This design was run with a modified .lib file in place of the original IHP SG13G2 PDK's. Gate delays, capacitances and power were changed (see the excerpt below), so these are not the results of the original IHP SG13G2. The PDK's .lef, .gds and wire RC files are unchanged.

<file path="src/rtl/dmem_arbiter.sv">
// dmem_arbiter: two-requester data-memory arbiter with a three-phase IDLE/ACCESS/RESP sequence
// Ports:
//   SYS_clk, SYS_reset (sync, active-low)
//   Rn_req_valid/ready, Rn_write, Rn_length, Rn_signed, Rn_address, Rn_write_data : request side, n in {0,1}
//   Rn_resp_valid, Rn_resp_error, Rn_read_data                                    : response side
//   MEM_* : single-port memory command bus, MEM_read_data is a combinational read path
module dmem_arbiter #(
  parameter int PRIORITY_MODE = 0
) (
  input  logic        SYS_clk,
  input  logic        SYS_reset,
  input  logic        R0_req_valid,
  output logic        R0_req_ready,
  input  logic        R0_write,
  input  logic [1:0]  R0_length,
  input  logic        R0_signed,
  input  logic [31:0] R0_address,
  input  logic [31:0] R0_write_data,
  output logic        R0_resp_valid,
  output logic        R0_resp_error,
  output logic [31:0] R0_read_data,
  input  logic        R1_req_valid,
  output logic        R1_req_ready,
  input  logic        R1_write,
  input  logic [1:0]  R1_length,
  input  logic        R1_signed,
  input  logic [31:0] R1_address,
  input  logic [31:0] R1_write_data,
  output logic        R1_resp_valid,
  output logic        R1_resp_error,
  output logic [31:0] R1_read_data,
  output logic [1:0]  MEM_write_length,
  output logic [1:0]  MEM_read_length,
  output logic        MEM_read_signed,
  output logic [31:0] MEM_write_data,
  output logic [31:0] MEM_write_address,
  output logic [31:0] MEM_read_address,
  input  logic [31:0] MEM_read_data
);
  typedef enum logic [1:0] {IDLE, ACCESS, RESP} state_t;
  typedef struct packed {
    logic        wr;
    logic [1:0]  len;
    logic        sgn;
    logic [31:0] addr;
    logic [31:0] wdata;
  } cmd_t;
  state_t      state_q, state_d;
  cmd_t        cmd_q;
  logic        id_q, last_q, err_q;
  logic [31:0] rdata_q;
  logic        gnt0, gnt1, hs, mis, acc, resp;
  always_comb begin
    // last_q names the requester served last; a tie goes to the other one
    gnt0 = R0_req_valid & (!R1_req_valid | (PRIORITY_MODE != 0) | last_q);
    gnt1 = R1_req_valid & !gnt0;
    R0_req_ready = (state_q == IDLE) & SYS_reset & gnt0;
    R1_req_ready = (state_q == IDLE) & SYS_reset & gnt1;
    hs = R0_req_ready | R1_req_ready;
    state_d = state_q == IDLE ? (hs ? ACCESS : IDLE) : state_q == ACCESS ? RESP : IDLE;
    mis = (cmd_q.len == 2'b10 & cmd_q.addr[0]) | (cmd_q.len == 2'b11 & cmd_q.addr[1:0] != 2'b00);
    acc = state_q == ACCESS;
    // reset gates the write strobe combinationally so an interrupted store never commits
    MEM_write_length = acc & cmd_q.wr & !mis & SYS_reset ? cmd_q.len : 2'b00;
    MEM_read_length = acc & !cmd_q.wr & cmd_q.len != 2'b00 ? cmd_q.len : 2'b11;
    MEM_read_signed = acc & !cmd_q.wr & cmd_q.sgn;
    MEM_write_data = acc ? cmd_q.wdata : 32'd0;
    MEM_write_address = acc ? cmd_q.addr : 32'd0;
    MEM_read_address = acc ? cmd_q.addr : 32'd0;
    resp = (state_q == RESP) & SYS_reset;
    R0_resp_valid = resp & !id_q;
    R1_resp_valid = resp & id_q;
    R0_resp_error = R0_resp_valid & err_q;
    R1_resp_error = R1_resp_valid & err_q;
    R0_read_data = R0_resp_valid ? rdata_q : 32'd0;
    R1_read_data = R1_resp_valid ? rdata_q : 32'd0;
  end
  always_ff @(posedge SYS_clk) begin
    if (!SYS_reset) begin
      state_q <= IDLE;
      cmd_q <= '0;
      id_q <= 1'b0;
      last_q <= 1'b1;
      err_q <= 1'b0;
      rdata_q <= 32'd0;
    end else begin
      state_q <= state_d;
      if (hs) begin
        id_q <= R1_req_ready;
        last_q <= R1_req_ready;
        cmd_q <= R1_req_ready ? {R1_write, R1_length, R1_signed, R1_address, R1_write_data}
                              : {R0_write, R0_length, R0_signed, R0_address, R0_write_data};
      end
      if (acc) begin
        err_q <= mis;
        rdata_q <= !cmd_q.wr & !mis ? MEM_read_data : 32'd0;
      end
    end
  end
endmodule

</file>
<file path="config.mk">
export PLATFORM = ihp-sg13g2
export DESIGN_NAME = dmem_arbiter
export DESIGN_NICKNAME = d
export VERILOG_FILES = /design/src/rtl/dmem_arbiter.sv
export SDC_FILE = /design/constraint.sdc
export NUM_CORES = 1
export LEC_CHECK = 0
export ABC_AREA = 1
export BUFFER_PORTS_ARGS = -buffer_cell sg13g2_buf_1
export CAP_MARGIN = 20
export CORE_ASPECT_RATIO = 0.6
export CORE_MARGIN = 35
export CORE_UTILIZATION = 35
export CTS_BUF_LIST = sg13g2_buf_16
export CTS_CLUSTER_SIZE = 6
export DETAILED_ROUTE_END_ITERATION = 7
export GPL_ROUTABILITY_DRIVEN = 0
export LIB_FILES = /design/modified/sg13g2_stdcell_typ_1p20V_25C.lib
export PLACE_DENSITY = 0.57
export SETUP_SLACK_MARGIN = 0.1
export SLEW_MARGIN = 10
export SYNTH_ARGS = -nofsm -noshare
export SYNTH_HDL_FRONTEND = slang
export SYNTH_SLANG_ARGS = --single-unit
</file>
<file path="constraint.sdc">
create_clock -name SYS_clk -period 4.05 [get_ports SYS_clk]
set_input_delay 0.6075 -clock SYS_clk [delete_from_list [all_inputs] [get_ports SYS_clk]]
set_output_delay 0.6075 -clock SYS_clk [all_outputs]
set_load 0.01 [all_outputs]
</file>
<file path="ihp-sg13g2_excerpts/config.mk">
# Some lines of ihp-sg13g2/config.mk
# The design's config.mk overrides what is set with ?=.
export DONT_USE_CELLS += \
sg13g2_lgcp_1 \
sg13g2_sighold \
sg13g2_slgcp_1 \
sg13g2_dfrbp_2
export CORE_MARGIN ?= 17.5
export PLACE_DENSITY ?= 0.65
export MIN_ROUTING_LAYER    ?= Metal2
export MAX_ROUTING_LAYER    ?= Metal5
</file>
<file path="ihp-sg13g2_excerpts/tech.lef">
# Some lines of ihp-sg13g2/lef/sg13g2_tech.lef
LAYER Metal2
  TYPE ROUTING ;
  DIRECTION VERTICAL ;
  PITCH 0.48 ;
  WIDTH 0.20 ;
END Metal2
LAYER Metal3
  TYPE ROUTING ;
  DIRECTION HORIZONTAL ;
  PITCH 0.42 ;
  WIDTH 0.20 ;
END Metal3
LAYER Metal4
  TYPE ROUTING ;
  DIRECTION VERTICAL ;
  PITCH 0.48 ;
  WIDTH 0.20 ;
END Metal4
LAYER Metal5
  TYPE ROUTING ;
  DIRECTION HORIZONTAL ;
  PITCH 0.42 ;
  WIDTH 0.20 ;
END Metal5
# Some lines of ihp-sg13g2/lef/sg13g2_stdcell.lef
SITE CoreSite
  CLASS CORE ;
  SIZE 0.48 BY 3.78 ;
END CoreSite
</file>
<file path="ihp-sg13g2_excerpts/setRC.tcl">
# Some lines of ihp-sg13g2/setRC.tcl
# Resistance in kohm and capacitance in pF, per um of wire. Final timing uses extracted values instead.
set_layer_rc -layer Metal2 -resistance 2.53519E-03 -capacitance 1.69121E-04
set_layer_rc -layer Metal3 -resistance 1.54329E-03 -capacitance 1.82832E-04
set_layer_rc -layer Metal4 -resistance 6.31424E-04 -capacitance 1.66454E-04
set_layer_rc -layer Metal5 -resistance 6.84051E-04 -capacitance 8.57431E-05
set_wire_rc -signal -resistance 2.07259E-03 -capacitance 1.73072E-04
set_wire_rc -clock -resistance 2.48603E-03 -capacitance 1.44812E-04
</file>
<file path="ihp-sg13g2_excerpts/modified/cells.lib">
/* modified .lib (not the original values) */
/* Excerpt of the modified library that the flow read. It holds, for a selection of cell families,
   the type with the most instances after synthesis of the first run. It also covers part of the
   worst setup path after synthesis of the first run. Delay tables are given for some arcs of that
   path, cut to the rows and columns near its slews and loads. The other tables are samples, cut to
   their first index points. Everything else is left out. */
/* /design/modified/sg13g2_stdcell_typ_1p20V_25C.lib (modified) */
library (sg13g2_stdcell_typ_1p20V_25C) {
  delay_model : table_lookup;
  capacitive_load_unit (1,pf);
  leakage_power_unit : "1pW";
  time_unit : "1ns";
  voltage_unit : "1V";
  nom_voltage : 1.2;
  power_lut_template (POWER_7x7ds1) {
    variable_1 : input_transition_time;
    variable_2 : total_output_net_capacitance;
  }
  lu_table_template (TIMING_DELAY_7x7ds1) {
    variable_1 : input_net_transition;
    variable_2 : total_output_net_capacitance;
  }
  power_lut_template (passive_POWER_7x1ds1) {
    variable_1 : input_transition_time;
  }
  cell (sg13g2_a22oi_1) {
    area : 10.8486;
    cell_leakage_power : 392.988;
    pin (Y) {
      direction : "output";
      function : "!((A1*A2)+(B1*B2))";
      max_capacitance : 0.3;
      timing () {
        related_pin : "A1";
        timing_sense : negative_unate;
        timing_type : combinational;
        cell_rise (TIMING_DELAY_7x7ds1) {
          index_1 ("0.0186, 0.0966");
          index_2 ("0.001, 0.0234");
          values ( \
            "0.0681349, 0.233793", \
            "0.103355, 0.275759" \
          );
        }
      }
    }
    pin (A1) {
      direction : "input";
      capacitance : 0.00325879;
    }
    pin (A2) {
      direction : "input";
      capacitance : 0.00325047;
    }
    pin (B1) {
      direction : "input";
      capacitance : 0.00318976;
    }
    pin (B2) {
      direction : "input";
      capacitance : 0.00316616;
    }
  }
  cell (sg13g2_buf_1) {
    area : 7.2576;
    cell_leakage_power : 150.031;
    pin (X) {
      direction : "output";
      function : "A";
      max_capacitance : 0.3;
    }
    pin (A) {
      direction : "input";
      capacitance : 0.00185598;
    }
  }
  cell (sg13g2_buf_8) {
    area : 23.5872;
    pin (X) {
      direction : "output";
      function : "A";
      max_capacitance : 2.4;
      timing () {
        related_pin : "A";
        timing_sense : positive_unate;
        timing_type : combinational;
        cell_rise (TIMING_DELAY_7x7ds1) {
          index_1 ("0.0186, 0.0966");
          index_2 ("0.001, 0.1872");
          values ( \
            "0.0597813, 0.137721", \
            "0.100236, 0.179434" \
          );
        }
      }
    }
    pin (A) {
      direction : "input";
      capacitance : 0.00702394;
    }
  }
  cell (sg13g2_dfrbpq_1) {
    area : 48.9888;
    cell_leakage_power : 1031.24;
    pin (Q) {
      direction : "output";
      function : "IQ";
      max_capacitance : 0.3;
      timing () {
        related_pin : "CLK";
        timing_sense : non_unate;
        timing_type : rising_edge;
        cell_rise (TIMING_DELAY_7x7ds1) {
          index_1 ("0.0186, 0.0966, 0.174");
          index_2 ("0.001, 0.0234, 0.039");
          values ( \
            "0.261041, 0.369999, 0.442336", \
            "0.323785, 0.433702, 0.506234", \
            "0.366652, 0.476367, 0.548881" \
          );
        }
      }
    }
    pin (CLK) {
      direction : "input";
      capacitance : 0.00221574;
      internal_power () {
        rise_power (passive_POWER_7x1ds1) {
          index_1 ("0.0186, 0.0966");
          values ( \
            "0.00784323, 0.00756895" \
          );
        }
      }
    }
    pin (D) {
      direction : "input";
      capacitance : 0.0011357;
    }
    pin (RESET_B) {
      direction : "input";
      capacitance : 0.00406933;
    }
    ff (IQ,IQN) {
      clear : "RESET_B'";
      clocked_on : "CLK";
      next_state : "D";
    }
  }
  cell (sg13g2_inv_1) {
    area : 5.4432;
    cell_leakage_power : 83.7943;
    pin (Y) {
      direction : "output";
      function : "!(A)";
      max_capacitance : 0.3;
      internal_power () {
        related_pin : "A";
        rise_power (POWER_7x7ds1) {
          index_1 ("0.0186, 0.0966, 0.174");
          index_2 ("0.001, 0.0234, 0.039");
          values ( \
            "0.00133617, 0.00171823, 0.00171297", \
            "0.00133577, 0.00150555, 0.00157301", \
            "0.00149723, 0.00145653, 0.00149728" \
          );
        }
      }
    }
    pin (A) {
      direction : "input";
      capacitance : 0.00252336;
    }
  }
  cell (sg13g2_inv_2) {
    area : 7.2576;
    pin (Y) {
      direction : "output";
      function : "!(A)";
      max_capacitance : 0.6;
      timing () {
        related_pin : "A";
        timing_sense : negative_unate;
        timing_type : combinational;
        cell_fall (TIMING_DELAY_7x7ds1) {
          index_1 ("0.174, 0.3294");
          index_2 ("0.001, 0.0468");
          values ( \
            "0.0657322, 0.231321", \
            "0.0825172, 0.30887" \
          );
        }
      }
    }
    pin (A) {
      direction : "input";
      capacitance : 0.00499389;
    }
  }
  cell (sg13g2_nand2_1) {
    area : 7.2576;
    pin (Y) {
      direction : "output";
      function : "!(A*B)";
      max_capacitance : 0.3;
      timing () {
        related_pin : "B";
        timing_sense : negative_unate;
        timing_type : combinational;
        cell_fall (TIMING_DELAY_7x7ds1) {
          index_1 ("0.0186, 0.0966");
          index_2 ("0.001, 0.0234, 0.039");
          values ( \
            "0.0487347, 0.178163, 0.266684", \
            "0.0829752, 0.229433, 0.319044" \
          );
        }
      }
    }
    pin (A) {
      direction : "input";
      capacitance : 0.0024819;
    }
    pin (B) {
      direction : "input";
      capacitance : 0.00256118;
    }
  }
  cell (sg13g2_nand3b_1) {
    area : 12.7008;
    cell_leakage_power : 301.334;
    pin (Y) {
      direction : "output";
      function : "!(!A_N*B*C)";
      max_capacitance : 0.3;
    }
    pin (A_N) {
      direction : "input";
      capacitance : 0.0019114;
    }
    pin (B) {
      direction : "input";
      capacitance : 0.00255686;
    }
    pin (C) {
      direction : "input";
      capacitance : 0.00257126;
    }
  }
  cell (sg13g2_nor2_1) {
    area : 7.2576;
    cell_leakage_power : 161.701;
    pin (Y) {
      direction : "output";
      function : "!(A+B)";
      max_capacitance : 0.3;
      internal_power () {
        related_pin : "B";
        rise_power (POWER_7x7ds1) {
          index_1 ("0.0186, 0.0966, 0.174");
          index_2 ("0.001, 0.0234");
          values ( \
            "0.00143851, 0.00170757", \
            "0.00138479, 0.00154445", \
            "0.00148402, 0.00153021" \
          );
        }
      }
    }
    pin (A) {
      direction : "input";
      capacitance : 0.00288865;
    }
    pin (B) {
      direction : "input";
      capacitance : 0.00277311;
    }
  }
  cell (sg13g2_nor3_1) {
    area : 9.072;
    pin (Y) {
      direction : "output";
      function : "!(A+B+C)";
      max_capacitance : 0.3;
      timing () {
        related_pin : "C";
        timing_sense : negative_unate;
        timing_type : combinational;
        cell_rise (TIMING_DELAY_7x7ds1) {
          index_1 ("0.0186, 0.0966, 0.174");
          index_2 ("0.001, 0.0234");
          values ( \
            "0.0599173, 0.278934", \
            "0.0871215, 0.310999", \
            "0.105073, 0.344055" \
          );
        }
      }
    }
    pin (A) {
      direction : "input";
      capacitance : 0.00286043;
    }
    pin (B) {
      direction : "input";
      capacitance : 0.00287115;
    }
    pin (C) {
      direction : "input";
      capacitance : 0.00275382;
    }
  }
  cell (sg13g2_o21ai_1) {
    area : 9.072;
    cell_leakage_power : 329.264;
    pin (Y) {
      direction : "output";
      function : "!((A1+A2)*B1)";
      max_capacitance : 0.3;
      timing () {
        related_pin : "A1";
        timing_sense : negative_unate;
        timing_type : combinational;
        cell_rise (TIMING_DELAY_7x7ds1) {
          index_1 ("0.0186, 0.0966");
          index_2 ("0.001, 0.0234, 0.039");
          values ( \
            "0.107615, 0.360039, 0.532884", \
            "0.153511, 0.412212, 0.585512" \
          );
        }
      }
    }
    pin (A1) {
      direction : "input";
      capacitance : 0.00367499;
    }
    pin (A2) {
      direction : "input";
      capacitance : 0.00364125;
    }
    pin (B1) {
      direction : "input";
      capacitance : 0.0034985;
    }
  }
  cell (sg13g2_tiehi) {
    area : 7.2576;
    cell_leakage_power : 112.068;
    pin (L_HI) {
      direction : "output";
      function : "1";
    }
  }
}
</file>
Results with the modified .lib:
# After elaboration in Yosys (flattened, before gate mapping)
# Cells that the tools add are included.
[totals]
register_bits = 105
latch_bits = 0
mem_bits_rw = 0
mem_bits_ro = 0
inputBits = 172
output_inout_bits = 171
elab_cells = 55
n_memories = 0
[op_classes]
n_addsub = 0
mul = 0
div = 0
magnitude_cmp = 0
n_eq_ne = 4
shift = 0
mux = 11
bitwise_logic = 22
reduce_logical = 8
[ops]
columns = ["op", "n"]
rows = [
  ["$mux 32", 5],
  ["$mux 68", 1],
  ["$and 1x1->1", 19],
  ["$mux 2", 4],
  ["$eq 2x2->1 const B", 3],
  ["$logic_not 1->1", 5],
  ["$reduce_bool 2->1", 2],
  ["$or 1x1->1", 3],
  ["$eq 2x1->1 const B", 1],
  ["$logic_not 2->1", 1],
  ["$mux 1", 1],
]

# Longest topological paths before layout
# Gate-level depths: netlist of the first run.
[depth]
word_depth = 9
depth_mapped = 11

# Worst setup path after synthesis of the first run
# OpenSTA, ideal clock, no wires.
[synth_timing]
path_kind = "in2out"
startpoint = "in SYS_reset"
endpoint = "out R0_read_data[10]"
arrival_ps = 1390
slack_ps = 2052
path_stages = 6
path_cell_list = "buf_8 -> nand2_1 -> nor3_1 -> inv_2 -> buf_1 -> nor2_1"
[synth_between]
elab_chain_cells = 3
[synth_lines]
columns = ["item", "line_no", "text"]
rows = [
  ["start, declared", "11", "input logic SYS_reset,"],
  ["$and 1x1->1", "70", "resp = (state_q == RESP) & SYS_reset;"],
  ["$and 1x1->1", "71", "R0_resp_valid = resp & !id_q;"],
  ["net R0_resp_valid", "19", "output logic R0_resp_valid,"],
  ["$mux 32", "75", "R0_read_data = R0_resp_valid ? rdata_q : 32'd0;"],
  ["end, declared", "21", "output logic [31:0] R0_read_data,"],
]
# The timed path passes the listed nets, and every way through them passes these cells.

# Final worst setup path of the first run
[layout_timing]
startpoint = "in SYS_reset"
endpoint = "out R0_read_data[30]"
[layout_between]
elab_chain_cells = 3
[layout_lines]
columns = ["item", "line_no"]
rows = [
  ["$and 1x1->1", "70"],
  ["$and 1x1->1", "71"],
  ["$mux 32", "75"],
]
# Every way passes these cells.

# The excerpt's cells in the synthesized netlist of the first run
[synth_cells_by_type]
columns = ["cell_type", "n", "area_um2"]
rows = [
  ["nor2_1", 239, 1734.6],
  ["inv_1", 173, 941.7],
  ["nor3_1", 136, 1233.8],
  ["dfrbpq_1", 105, 5143.8],
  ["buf_1", 73, 529.8],
  ["nand3b_1", 66, 838.3],
  ["a22oi_1", 32, 347.2],
  ["nand2_1", 12, 87.1],
  ["buf_8", 7, 165.1],
  ["inv_2", 3, 21.8],
  ["o21ai_1", 1, 9.1],
  ["tiehi", 1, 7.3],
  ["types not in the excerpt (13)", 248, 2306.1],
  ["total", 1096, 13365.5],
]

# Slew, load and delay along the worst setup path after synthesis of the first run
# OpenSTA, ideal clock, no wires.
[synth_path_start]
path_kind = "in2out"
port_arrival_ns = 0.6075
[synth_arcs]
columns = ["cell_type", "pins", "edge_in_out", "input_transition_ns", "fanout", "output_load_pF", "arc_delay_ns"]
rows = [
  ["buf_8", "A->X", "rise->rise", 0.0000, 8, 0.0373, 0.0653],
  ["nand2_1", "B->Y", "rise->fall", 0.0333, 2, 0.0054, 0.0810],
  ["nor3_1", "C->Y", "fall->rise", 0.0812, 2, 0.0151, 0.2219],
  ["inv_2", "A->Y", "rise->fall", 0.2476, 6, 0.0136, 0.1272],
  ["buf_1", "A->X", "fall->fall", 0.0953, 10, 0.0270, 0.1602],
  ["nor2_1", "B->Y", "fall->rise", 0.0975, 1, 0.0100, 0.1273],
]
[synth_capture]
arrival_ns = 1.3903
required_time_ns = 3.4425
slack_ns = 2.0522

Results with the modified .lib:
==> impl_metrics.csv, run 1 <==
group,metric,value,unit
status,outcome,"finished with violations",
status,violations,"max-fanout violations",
global_route,grt_max_degree,17,
setup_path,worstSetupStartpointType,"input port",
cts,holdBufCountCts,0,
setup_path,ff2ff_setup_slack,1.83,ns
setup_path,worstPathCellList,"buf_1 > nand2_1 > nor3_1 > inv_2 > buf_1 > buf_1 > buf_1 > nor2_1 > buf_1",
yosys,yosys_warnings,1,
setup_path,r2r-start,"state_q[0]",
global_route,grt_pass1_vias,8208,
placed_design,io_buffers,342,
drt,drtIter0Drc,387,
floorplan,ios,343,
cts,h-tree-depth,4,
global_route,track_usage,7.576,%
global_route,grt_pass1_wl,60.71,mm
timing,fin_tns_setup,0,ns
setup_path,path_buf_inv,6,
cts,post_cts_resized,0,
setup_path,max_stage_delay,0.22,ns
drt,dr_total_vias,7453,
setup_path,worst_path_most_repeated_cell,"buf_1",
floorplan,tap_cells,0,
yosys,ys_ff_latch,105,
timing,tightest_slew,0.3201,ns
cts,cts_tree,"done",
cells_and_area,nFillCells,2449,
yosys,synth_top_area_cell,"dfrbpq_1",
drt,drt_wl_total,41.73,mm
yosys,ys_top_cells_by_area,"dfrbpq_1, nor2b_1, nor2_1",
drt,routed-wl-metal4,322,um
setup_path,r2r_cells,9,
floorplan,die-width,322.3,um
timing,drv_fanout,1,
drt,vias_per_cell,4.741,
drt,ant_nets,0,
yosys,syn_inst,1096,
timing,fin_crit_sh,65.02,%
floorplan,coreArea,0.03715,mm^2
floorplan,die_area,0.07135,mm^2
global_route,grt_antenna_before_repair,0,
drt,highest_layer,"Metal4",
cells_and_area,syn_to_final_growth,29.10,%
pwr,ir_drop,0.003624,V
floorplan,die_h,221.4,um
setup_path,r2r-end,"rdata_q[23]",
cts,clk_pin_slew_worst_paths,0.03,ns
cts,insertion_delay,0.22,ns
setup_path,required,3.44,ns
setup_path,worst-path-stages,9,
drt,dr.pass1.iters,4,
drt,metal2_length,23.21,mm
setup_path,critical-path-top-delay-family,"buffers and inverters",
setup_path,worstSetupEndpointType,"output pin",
timing,slew_headroom,87.23,%
cells_and_area,final_nets,1739,
yosys,avgSynthCellArea,12.20,um^2
setup_path,crit_arrival,2.03,ns
setup_path,critPathSlowestCell,"nor3_1",
floorplan,initial_utilization,35.98,%
setup_path,critPathKind,"input port to output pin",
setup_path,critPathMaxFanout,8,
timing,rsz0062_at_grt,"no",
drt,wire_per_inst,26.54,um
yosys,ys_seq_area_share,38.49,%
timing,timing.hold.ws,0.4970,ns
yosys,synth_top_cell_area_share,38.49,%
timing,clock_skew,0.007580,ns
yosys,ys_types,25,
job,cap_violations,0,
setup_path,setup.worst_path.end,"R0_read_data[30]",
yosys,synth_area,0.01337,mm^2
cts,cts-root-buf,"buf_16",
drt,drc,0,
drt,route.metal3.wl,18.20,mm
timing,slew_viol_final,0,
cts,cts_setup_buffers,0,
hold_path,hold_class,"flip-flop to flip-flop",
global_route,overflow,0,
cells_and_area,diodes,0,
timing,period_minus_slack,2.633,ns
pwr,finalPower,2.237,mW
cells_and_area,layout-drive-gt1-share,1.654,%
cts,clockBufferDepth,2,
setup_path,startpoint,"SYS_reset",
floorplan,std_cell_rows,39,
timing,finalHoldViolations,0,
placed_design,hpwl,36.77,mm
timing,fmax,0.3797,GHz
timing,setup_viol,0,
cts,cts_buffers,17,
pwr,powerDensity,129.6,mW/mm^2
yosys,synth_ff_type,"dfrbpq_1",
pwr,p_leak,2438,nW
cts,numClockSinks,105,
how the worst min path moves through the flow:
stage | start | cells after the start | slack, ns | endpoint
floorplan | rdata_q[0] | 2 | 0.46 | rdata_q[0]
global placement | rdata_q[11] | 2 | 0.48 | rdata_q[11]
detailed placement | rdata_q[9] | 2 | 0.48 | rdata_q[9]
CTS | rdata_q[9] | 2 | 0.50 | rdata_q[9]
global route | rdata_q[18] | 2 | 0.52 | rdata_q[18]
finish | rdata_q[11] | 2 | 0.50 | rdata_q[11]
worst min-delay path: cells and delay by family (launching register included):
| family | cells | cell delay, ns |
|---|---|---|
| flip-flops | 1 | 0.29 |
| AND/OR/NAND/NOR | 1 | 0.04 |
| AO/OA/AOI/OAI | 1 | 0.11 |
state kept, by name (all words and copies together), names as in the netlist:
signal   count
cmd_q       68
err_q        1
id_q         1
last_q       1
rdata_q     32
state_q      2
cells by family after synthesis:
| kind of cell | Yosys count | share of synthesized area (%) |
|---|---|---|
| simple gates | 660 | 43.32 |
| buf+inv | 293 | 15.16 |
| flops | 105 | 38.49 |
| compound gates | 37 | 2.978 |
| other cells | 1 | 0.05430 |
cell usage after synthesis (2+ instances only):
library cell and instances:
nand3b_1 66, a21oi_1 3, buf_1 73, nand4_1 2, nor3_1 136, inv_2 3
nor4_1 2, nor2b_1 199, buf_8 7, nand2_1 12, buf_4 4, buf_2 31
inv_1 173, nor2_1 239, a22oi_1 32, dfrbpq_1 105
where the power goes:
part,total [mW],internal [mW],switching [mW]
Sequential,1.10,1.08,0.0185
Combinational,0.403,0.135,0.268
Clock,0.734,0.453,0.280
per-layer routing:
| metal | global-route usage [%] | vias to the layer above |
|---|---|---|
| Metal2 | 18.71 | 3170 |
| Metal1 | - | 4243 |
| Metal5 | 0 | - |
| Metal4 | 0 | 0 |
| Metal3 | 12.25 | 40 |
layout make-up:
type / instances / area, um^2 / area share, %
Clock buffer: 17 / 771.1 / 4.468
Clock inverter: 7 / 38.10 / 0.2208
Inverter: 178 / 992.5 / 5.751
Multi-Input combinational cell: 697 / 6189 / 35.86
Sequential cell: 105 / 5144 / 29.81
Tie cell: 105 / 762.0 / 4.416
Timing Repair Buffer: 463 / 3360 / 19.47
cell usage in the layout, fill, tap and decap left out, types with 3 or more instances in the layout:
| cell type | n |
|---|---|
| a22oi_1 | 32 |
| buf_1 | 463 |
| inv_1 | 180 |
| nor3_1 | 136 |
| nor2_1 | 239 |
| a21oi_1 | 3 |
| nand3b_1 | 66 |
| inv_2 | 3 |
| nor2b_1 | 199 |
| buf_16 | 17 |
| nand2_1 | 12 |
| dfrbpq_1 | 105 |
| tiehi | 105 |
per-stage QoR:
stage	cells	worst slack (ns)	cell area (um^2)	util, %
floorplan	1200	2.052	14120	-
global placement	1548	1.400	16450	44.27
detailed placement	1548	1.356	16450	44.27
CTS	1572	1.340	17260	46.45
global route	1572	1.129	17260	46.45
finish	1572	1.417	17260	46.45
No activity file was read; power rests on OpenSTA's default activity.
==> inputs of run 2 (changes only) <==
- ABC_AREA: 1 -> 0
- PLACE_DENSITY: 0.57 -> 0.6
- clock period: 4.05 -> 2.5 ns (I/O delays scaled with it)
Results with the modified .lib:
==> impl_metrics.csv, run 2 <==
group,metric,value,unit
status,outcome,"finished with violations",
status,violations,"max-fanout violations",
timing,slew_headroom,82.42,%
timing,fin_crit_sh,84.96,%
yosys,synth_top_cell_area_share,47.16,%
timing,fin_ws,0.3761,ns
timing,tightest_slew,0.4408,ns
floorplan,initial_utilization,36.24,%
timing,timing.hold.ws,0.4116,ns
drt,dr.pass1.iters,4,
global_route,overflow,0,
global_route,grt_antenna_before_repair,0,
yosys,ys_ff_latch,105,
yosys,ys_types,24,
global_route,track_usage,7.851,%
setup_path,worstSetupEndpointType,"output pin",
yosys,synth_commonest_cells,"a21oi_1, and2_1, dfrbpq_1",
pwr,ir_drop,0.002764,V
timing,rsz0062_at_grt,"no",
cells_and_area,diodes,0,
cells_and_area,final_nets,1387,
placed_design,dp_cells,1196,
placed_design,place_area,0.01394,mm^2
placed_design,io_buffers,342,
floorplan,ios,343,
timing,slew_viol_final,0,
yosys,ys_seq_area_share,47.16,%
cells_and_area,top_regs,"cmd_q x68, rdata_q x32, state_q x2",
setup_path,critPathKind,"flip-flop to output pin",
drt,drc,0,
job,cap_violations,0,
timing,drv_fanout,1,
global_route,grt_pass1_vias,6883,
yosys,synth_ff_type,"dfrbpq_1",
cells_and_area,mostFrequentLayoutCells,"buf_1, a21oi_1, and2_1, dfrbpq_1, tiehi",
cts,insertion_delay,0.21,ns
placed_design,hpwl,33.28,mm
cells_and_area,fin_area,0.01475,mm^2
drt,metal2_length,18.81,mm
cts,h-tree-depth,4,
cts,numClockSinks,105,
yosys,yosysMostFrequentCell,"a21oi_1",
placed_design,dp_slack,0.3319,ns
drt,wire_per_inst,31.21,um
timing,clock_skew,0.004598,ns
cts,clockBufferDepth,2,
cells_and_area,largest_reg_flops,68,
cts,cts_tree,"done",
global_route,grt_pass1_wl,53.05,mm
global_route,grt_max_degree,17,
timing,setup_viol,0,
yosys,syn_inst,741,
cells_and_area,final_common_cell,"buf_1",
pwr,p_leak,1929,nW
cts,cts_buffers,17,
timing,fin_tns_setup,0,ns
floorplan,tap_cells,0,
drt,route.metal3.wl,19.03,mm
timing,fmax,0.4708,GHz
pwr,finalPower,3.334,mW
yosys,synth_top_area_cell,"dfrbpq_1",
drt,routed-wl-metal4,231,um
yosys,yosys_warnings,1,
floorplan,coreArea,0.03010,mm^2
setup_path,required,2.12,ns
setup_path,critPathMaxFanout,8,
cts,clk_pin_slew_worst_paths,0.03,ns
cells_and_area,post-route-util,49.02,%
hold_path,hold_class,"input port to flip-flop",
floorplan,die_area,0.06159,mm^2
yosys,ys_top_cells_by_area,"dfrbpq_1, a21oi_1, and2_1",
setup_path,worstSetupStartpointType,"flip-flop",
yosys,avgSynthCellArea,14.72,um^2
cells_and_area,layout-drive-gt1-share,2.131,%
floorplan,std_cell_rows,35,
drt,vias_per_cell,5.193,
cells_and_area,largest-register,"cmd_q",
drt,dr_total_vias,6336,
cells_and_area,final_cells,1220,
cells_and_area,syn_to_final_growth,35.26,%
pwr,powerDensity,226.0,mW/mm^2
setup_path,crit_arrival,1.75,ns
drt,ant_nets,0,
timing,period_minus_slack,2.124,ns
floorplan,die_h,206.7,um
timing,finalHoldViolations,0,
cts,cts-root-buf,"buf_16",
drt,drtIter0Drc,266,
drt,drt_wl_total,38.08,mm
cts,holdBufCountCts,0,
floorplan,die-width,297.9,um
yosys,synth_area,0.01091,mm^2
==> run 2: cell type report <==
class,instances,area (um^2)
Fill cell,1917,15350
Clock buffer,17,771.1
Sequential cell,105,5144
Timing Repair Buffer,456,3317
Clock inverter,7,38.10
Inverter,5,45.36
Multi-Input combinational cell,525,4678
Tie cell,105,762.0
==> run 2: power breakdown <==
group / switching, mW / total, mW / internal [mW]
clock network: 0.445 / 1.18 / 0.734
registers: 0.0447 / 1.77 / 1.73
logic: 0.260 / 0.381 / 0.120
total: 0.749 / 3.33 / 2.58
==> run 2: metal layers <==
| layer | GRT usage [%] | share of wire [%] |
|---|---|---|
| Metal5 | 0 | 0.018 |
| Metal4 | 0 | 0.61 |
| Metal3 | 14.41 | 50 |
| Metal2 | 17.25 | 49 |
==> run 2: path summary, 6_finish.rpt <==
kind | from | to | slack [ns] | cells after the start
max | state_q[1] | R1_req_ready | 0.38 | 6
min | MEM_read_data[0] | rdata_q[0] | 0.41 | 3
max reg2reg | state_q[1] | cmd_q[41] | 0.50 | 7
min reg2reg | cmd_q[50] | cmd_q[50] | 0.47 | 2
==> run 2: cells by family (layout without fill, tap and decap cells) <==
group | Yosys count | in the layout | synth area share, %
other | 1 | 105 | 0.06653
AOI/OAI and AO/OA | 236 | 236 | 19.66
buffers and inverters | 110 | 485 | 9.930
and+or+nand+nor | 289 | 289 | 23.19
DFF | 105 | 105 | 47.16
==> run 2: critical path, stage by stage (launching register included) <==
cell      delay (ns)
dfrbpq_1        0.36
nor2_2          0.13
nand4_1         0.32
inv_4           0.16
buf_1           0.20
buf_1           0.20
buf_1           0.16
==> run 2: what timing repair did <==
item                                    CTS  global route
gates resized for setup                   0             1
setup buffers                             0             0
endpoints found under the setup margin    0            50
==> inputs of run 3 (changes only) <==
- ABC_AREA: 0 -> 1
- PLACE_DENSITY: 0.6 -> 0.57
- clock period: 2.5 -> 2.07 ns (I/O delays scaled with it)
Results with the modified .lib:
==> impl_metrics.csv, run 3 (synthesis results as in run 1) <==
group,metric,value,unit
status,outcome,"finished with violations",
status,violations,"max-fanout violations",
drt,route.metal3.wl,18.56,mm
cts,numClockSinks,105,
pwr,p_leak,2411,nW
cts,clockBufferDepth,2,
cells_and_area,fin_area,0.01746,mm^2
cells_and_area,nFillCells,2439,
hold_path,hold_class,"input port to flip-flop",
floorplan,die_area,0.07135,mm^2
cells_and_area,layout-drive-gt1-share,3.015,%
cells_and_area,largest-register,"cmd_q",
timing,slew_headroom,91.51,%
drt,dr.pass1.iters,4,
drt,metal2_length,23.17,mm
cells_and_area,syn_to_final_growth,30.64,%
floorplan,coreArea,0.03715,mm^2
global_route,grt_pass1_wl,60.26,mm
drt,wire_per_inst,26.37,um
hold_path,hold_depth,3,
floorplan,ios,343,
setup_path,r2r_cells,11,
drt,dr_total_vias,7577,
cts,cts_buffers,17,
floorplan,std_cell_rows,39,
cells_and_area,largest_reg_flops,68,
cells_and_area,multi_input_area,0.006214,mm^2
timing,tightest_slew,0.2129,ns
global_route,overflow,0,
cts,cts_tree,"done",
timing,slew_viol_final,0,
drt,ant_nets,0,
floorplan,die_h,221.4,um
job,cap_violations,0,
cts,h-tree-depth,4,
cells_and_area,diodes,0,
timing,period_minus_slack,1.811,ns
timing,drv_fanout,1,
timing,setup_viol,0,
placed_design,io_buffers,342,
floorplan,tap_cells,0,
setup_path,critPathMaxFanout,8,
placed_design,place_area,0.01657,mm^2
cts,cts-root-buf,"buf_16",
timing,fmax,0.5521,GHz
cts,clk_pin_slew_worst_paths,0.03,ns
cells_and_area,mostFrequentLayoutCells,"buf_1, nor2_1, nor2b_1, inv_1, nor3_1",
global_route,grt_antenna_before_repair,0,
cells_and_area,ff_latch_area,0.005144,mm^2
setup_path,crit_arrival,1.50,ns
cts,insertion_delay,0.22,ns
drt,drt_wl_total,41.98,mm
timing,fin_tns_setup,0,ns
drt,drc,0,
timing,finalHoldViolations,0,
drt,routed-wl-metal4,247,um
floorplan,initial_utilization,35.98,%
cells_and_area,final_common_cell,"buf_1",
drt,vias_per_cell,4.759,
timing,fin_crit_sh,87.50,%
cells_and_area,final_nets,1759,
pwr,ir_drop,0.002701,V
setup_path,worstSetupEndpointType,"output pin",
global_route,track_usage,7.560,%
cells_and_area,top_regs,"cmd_q x68, rdata_q x32, state_q x2",
placed_design,hpwl,36.94,mm
setup_path,worstSetupStartpointType,"flip-flop",
drt,drtIter0Drc,294,
timing,rsz0062_at_grt,"no",
setup_path,critPathKind,"flip-flop to output pin",
pwr,powerDensity,250.9,mW/mm^2
global_route,grt_max_degree,17,
floorplan,die-width,322.3,um
timing,clock_skew,0.003718,ns
setup_path,required,1.76,ns
global_route,grt_pass1_vias,8141,
==> run 3: power by group <==
part | switching [mW] | internal (mW)
Clock | 0.533 | 0.886
Combinational | 0.533 | 0.277
Sequential | 0.0359 | 2.11
Total | 1.10 | 3.28
==> run 3: stage by stage <==
| stage | instances | hold WS [ns] | setup WS (ns) | total power, mW | util, % |
|---|---|---|---|---|---|
| after floorplan | 1200 | 0.4596 | 0.6070 | 2.695 | - |
| after global placement | 1561 | 0.4811 | 0.2041 | 2.964 | 44.60 |
| after detailed placement | 1561 | 0.4835 | 0.1619 | 2.975 | 44.60 |
| after CTS | 1591 | 0.2963 | 0.1016 | 4.439 | 46.91 |
| after global routing | 1592 | 0.3163 | 0.1159 | 4.639 | 47.00 |
| final | 1592 | 0.3310 | 0.2588 | 4.381 | 47.00 |
==> run 3: what timing repair did <==
| item | CTS | global route |
|---|---|---|
| setup buffers | 6 | 1 |
| pin swaps | 0 | 0 |
| gates cloned | 0 | 0 |
| endpoints found under the setup margin | 91 | 109 |
| hold endpoints to repair | 0 | 0 |
| resized for setup | 1 | 6 |
| hold buffers | 0 | 0 |
==> run 3: final cells by class <==
type	instances	share of cell area, %
Sequential cell	105	29.46
Multi-Input combinational cell	697	35.59
Clock inverter	7	0.2182
Tie cell	105	4.364
Clock buffer	17	4.416
Inverter	178	5.704
Timing Repair Buffer	483	20.25
==> run 3: per-layer routing <==
layer	track usage, %	part of all wire [%]
Metal2	18.29	55
Metal3	12.53	44
Metal4	0	0.59
Metal5	0	0
==> run 3: worst max-delay path: stages (launching register included) <==
cell	delay, ns
dfrbpq_1	0.40
nand2_2	0.16
nor3_2	0.15
inv_2	0.07
buf_2	0.13
buf_1	0.17
nor2_1	0.08
buf_1	0.13
==> run 3: final timing paths <==
check / startpoint / endpoint / slack, ns
worst max-delay path: state_q[1] / R1_read_data[1] / 0.26
worst min register to register: rdata_q[19] / rdata_q[19] / 0.50
worst min-delay path: MEM_read_data[1] / rdata_q[1] / 0.33
worst max register to register: state_q[0] / cmd_q[52] / 0.30
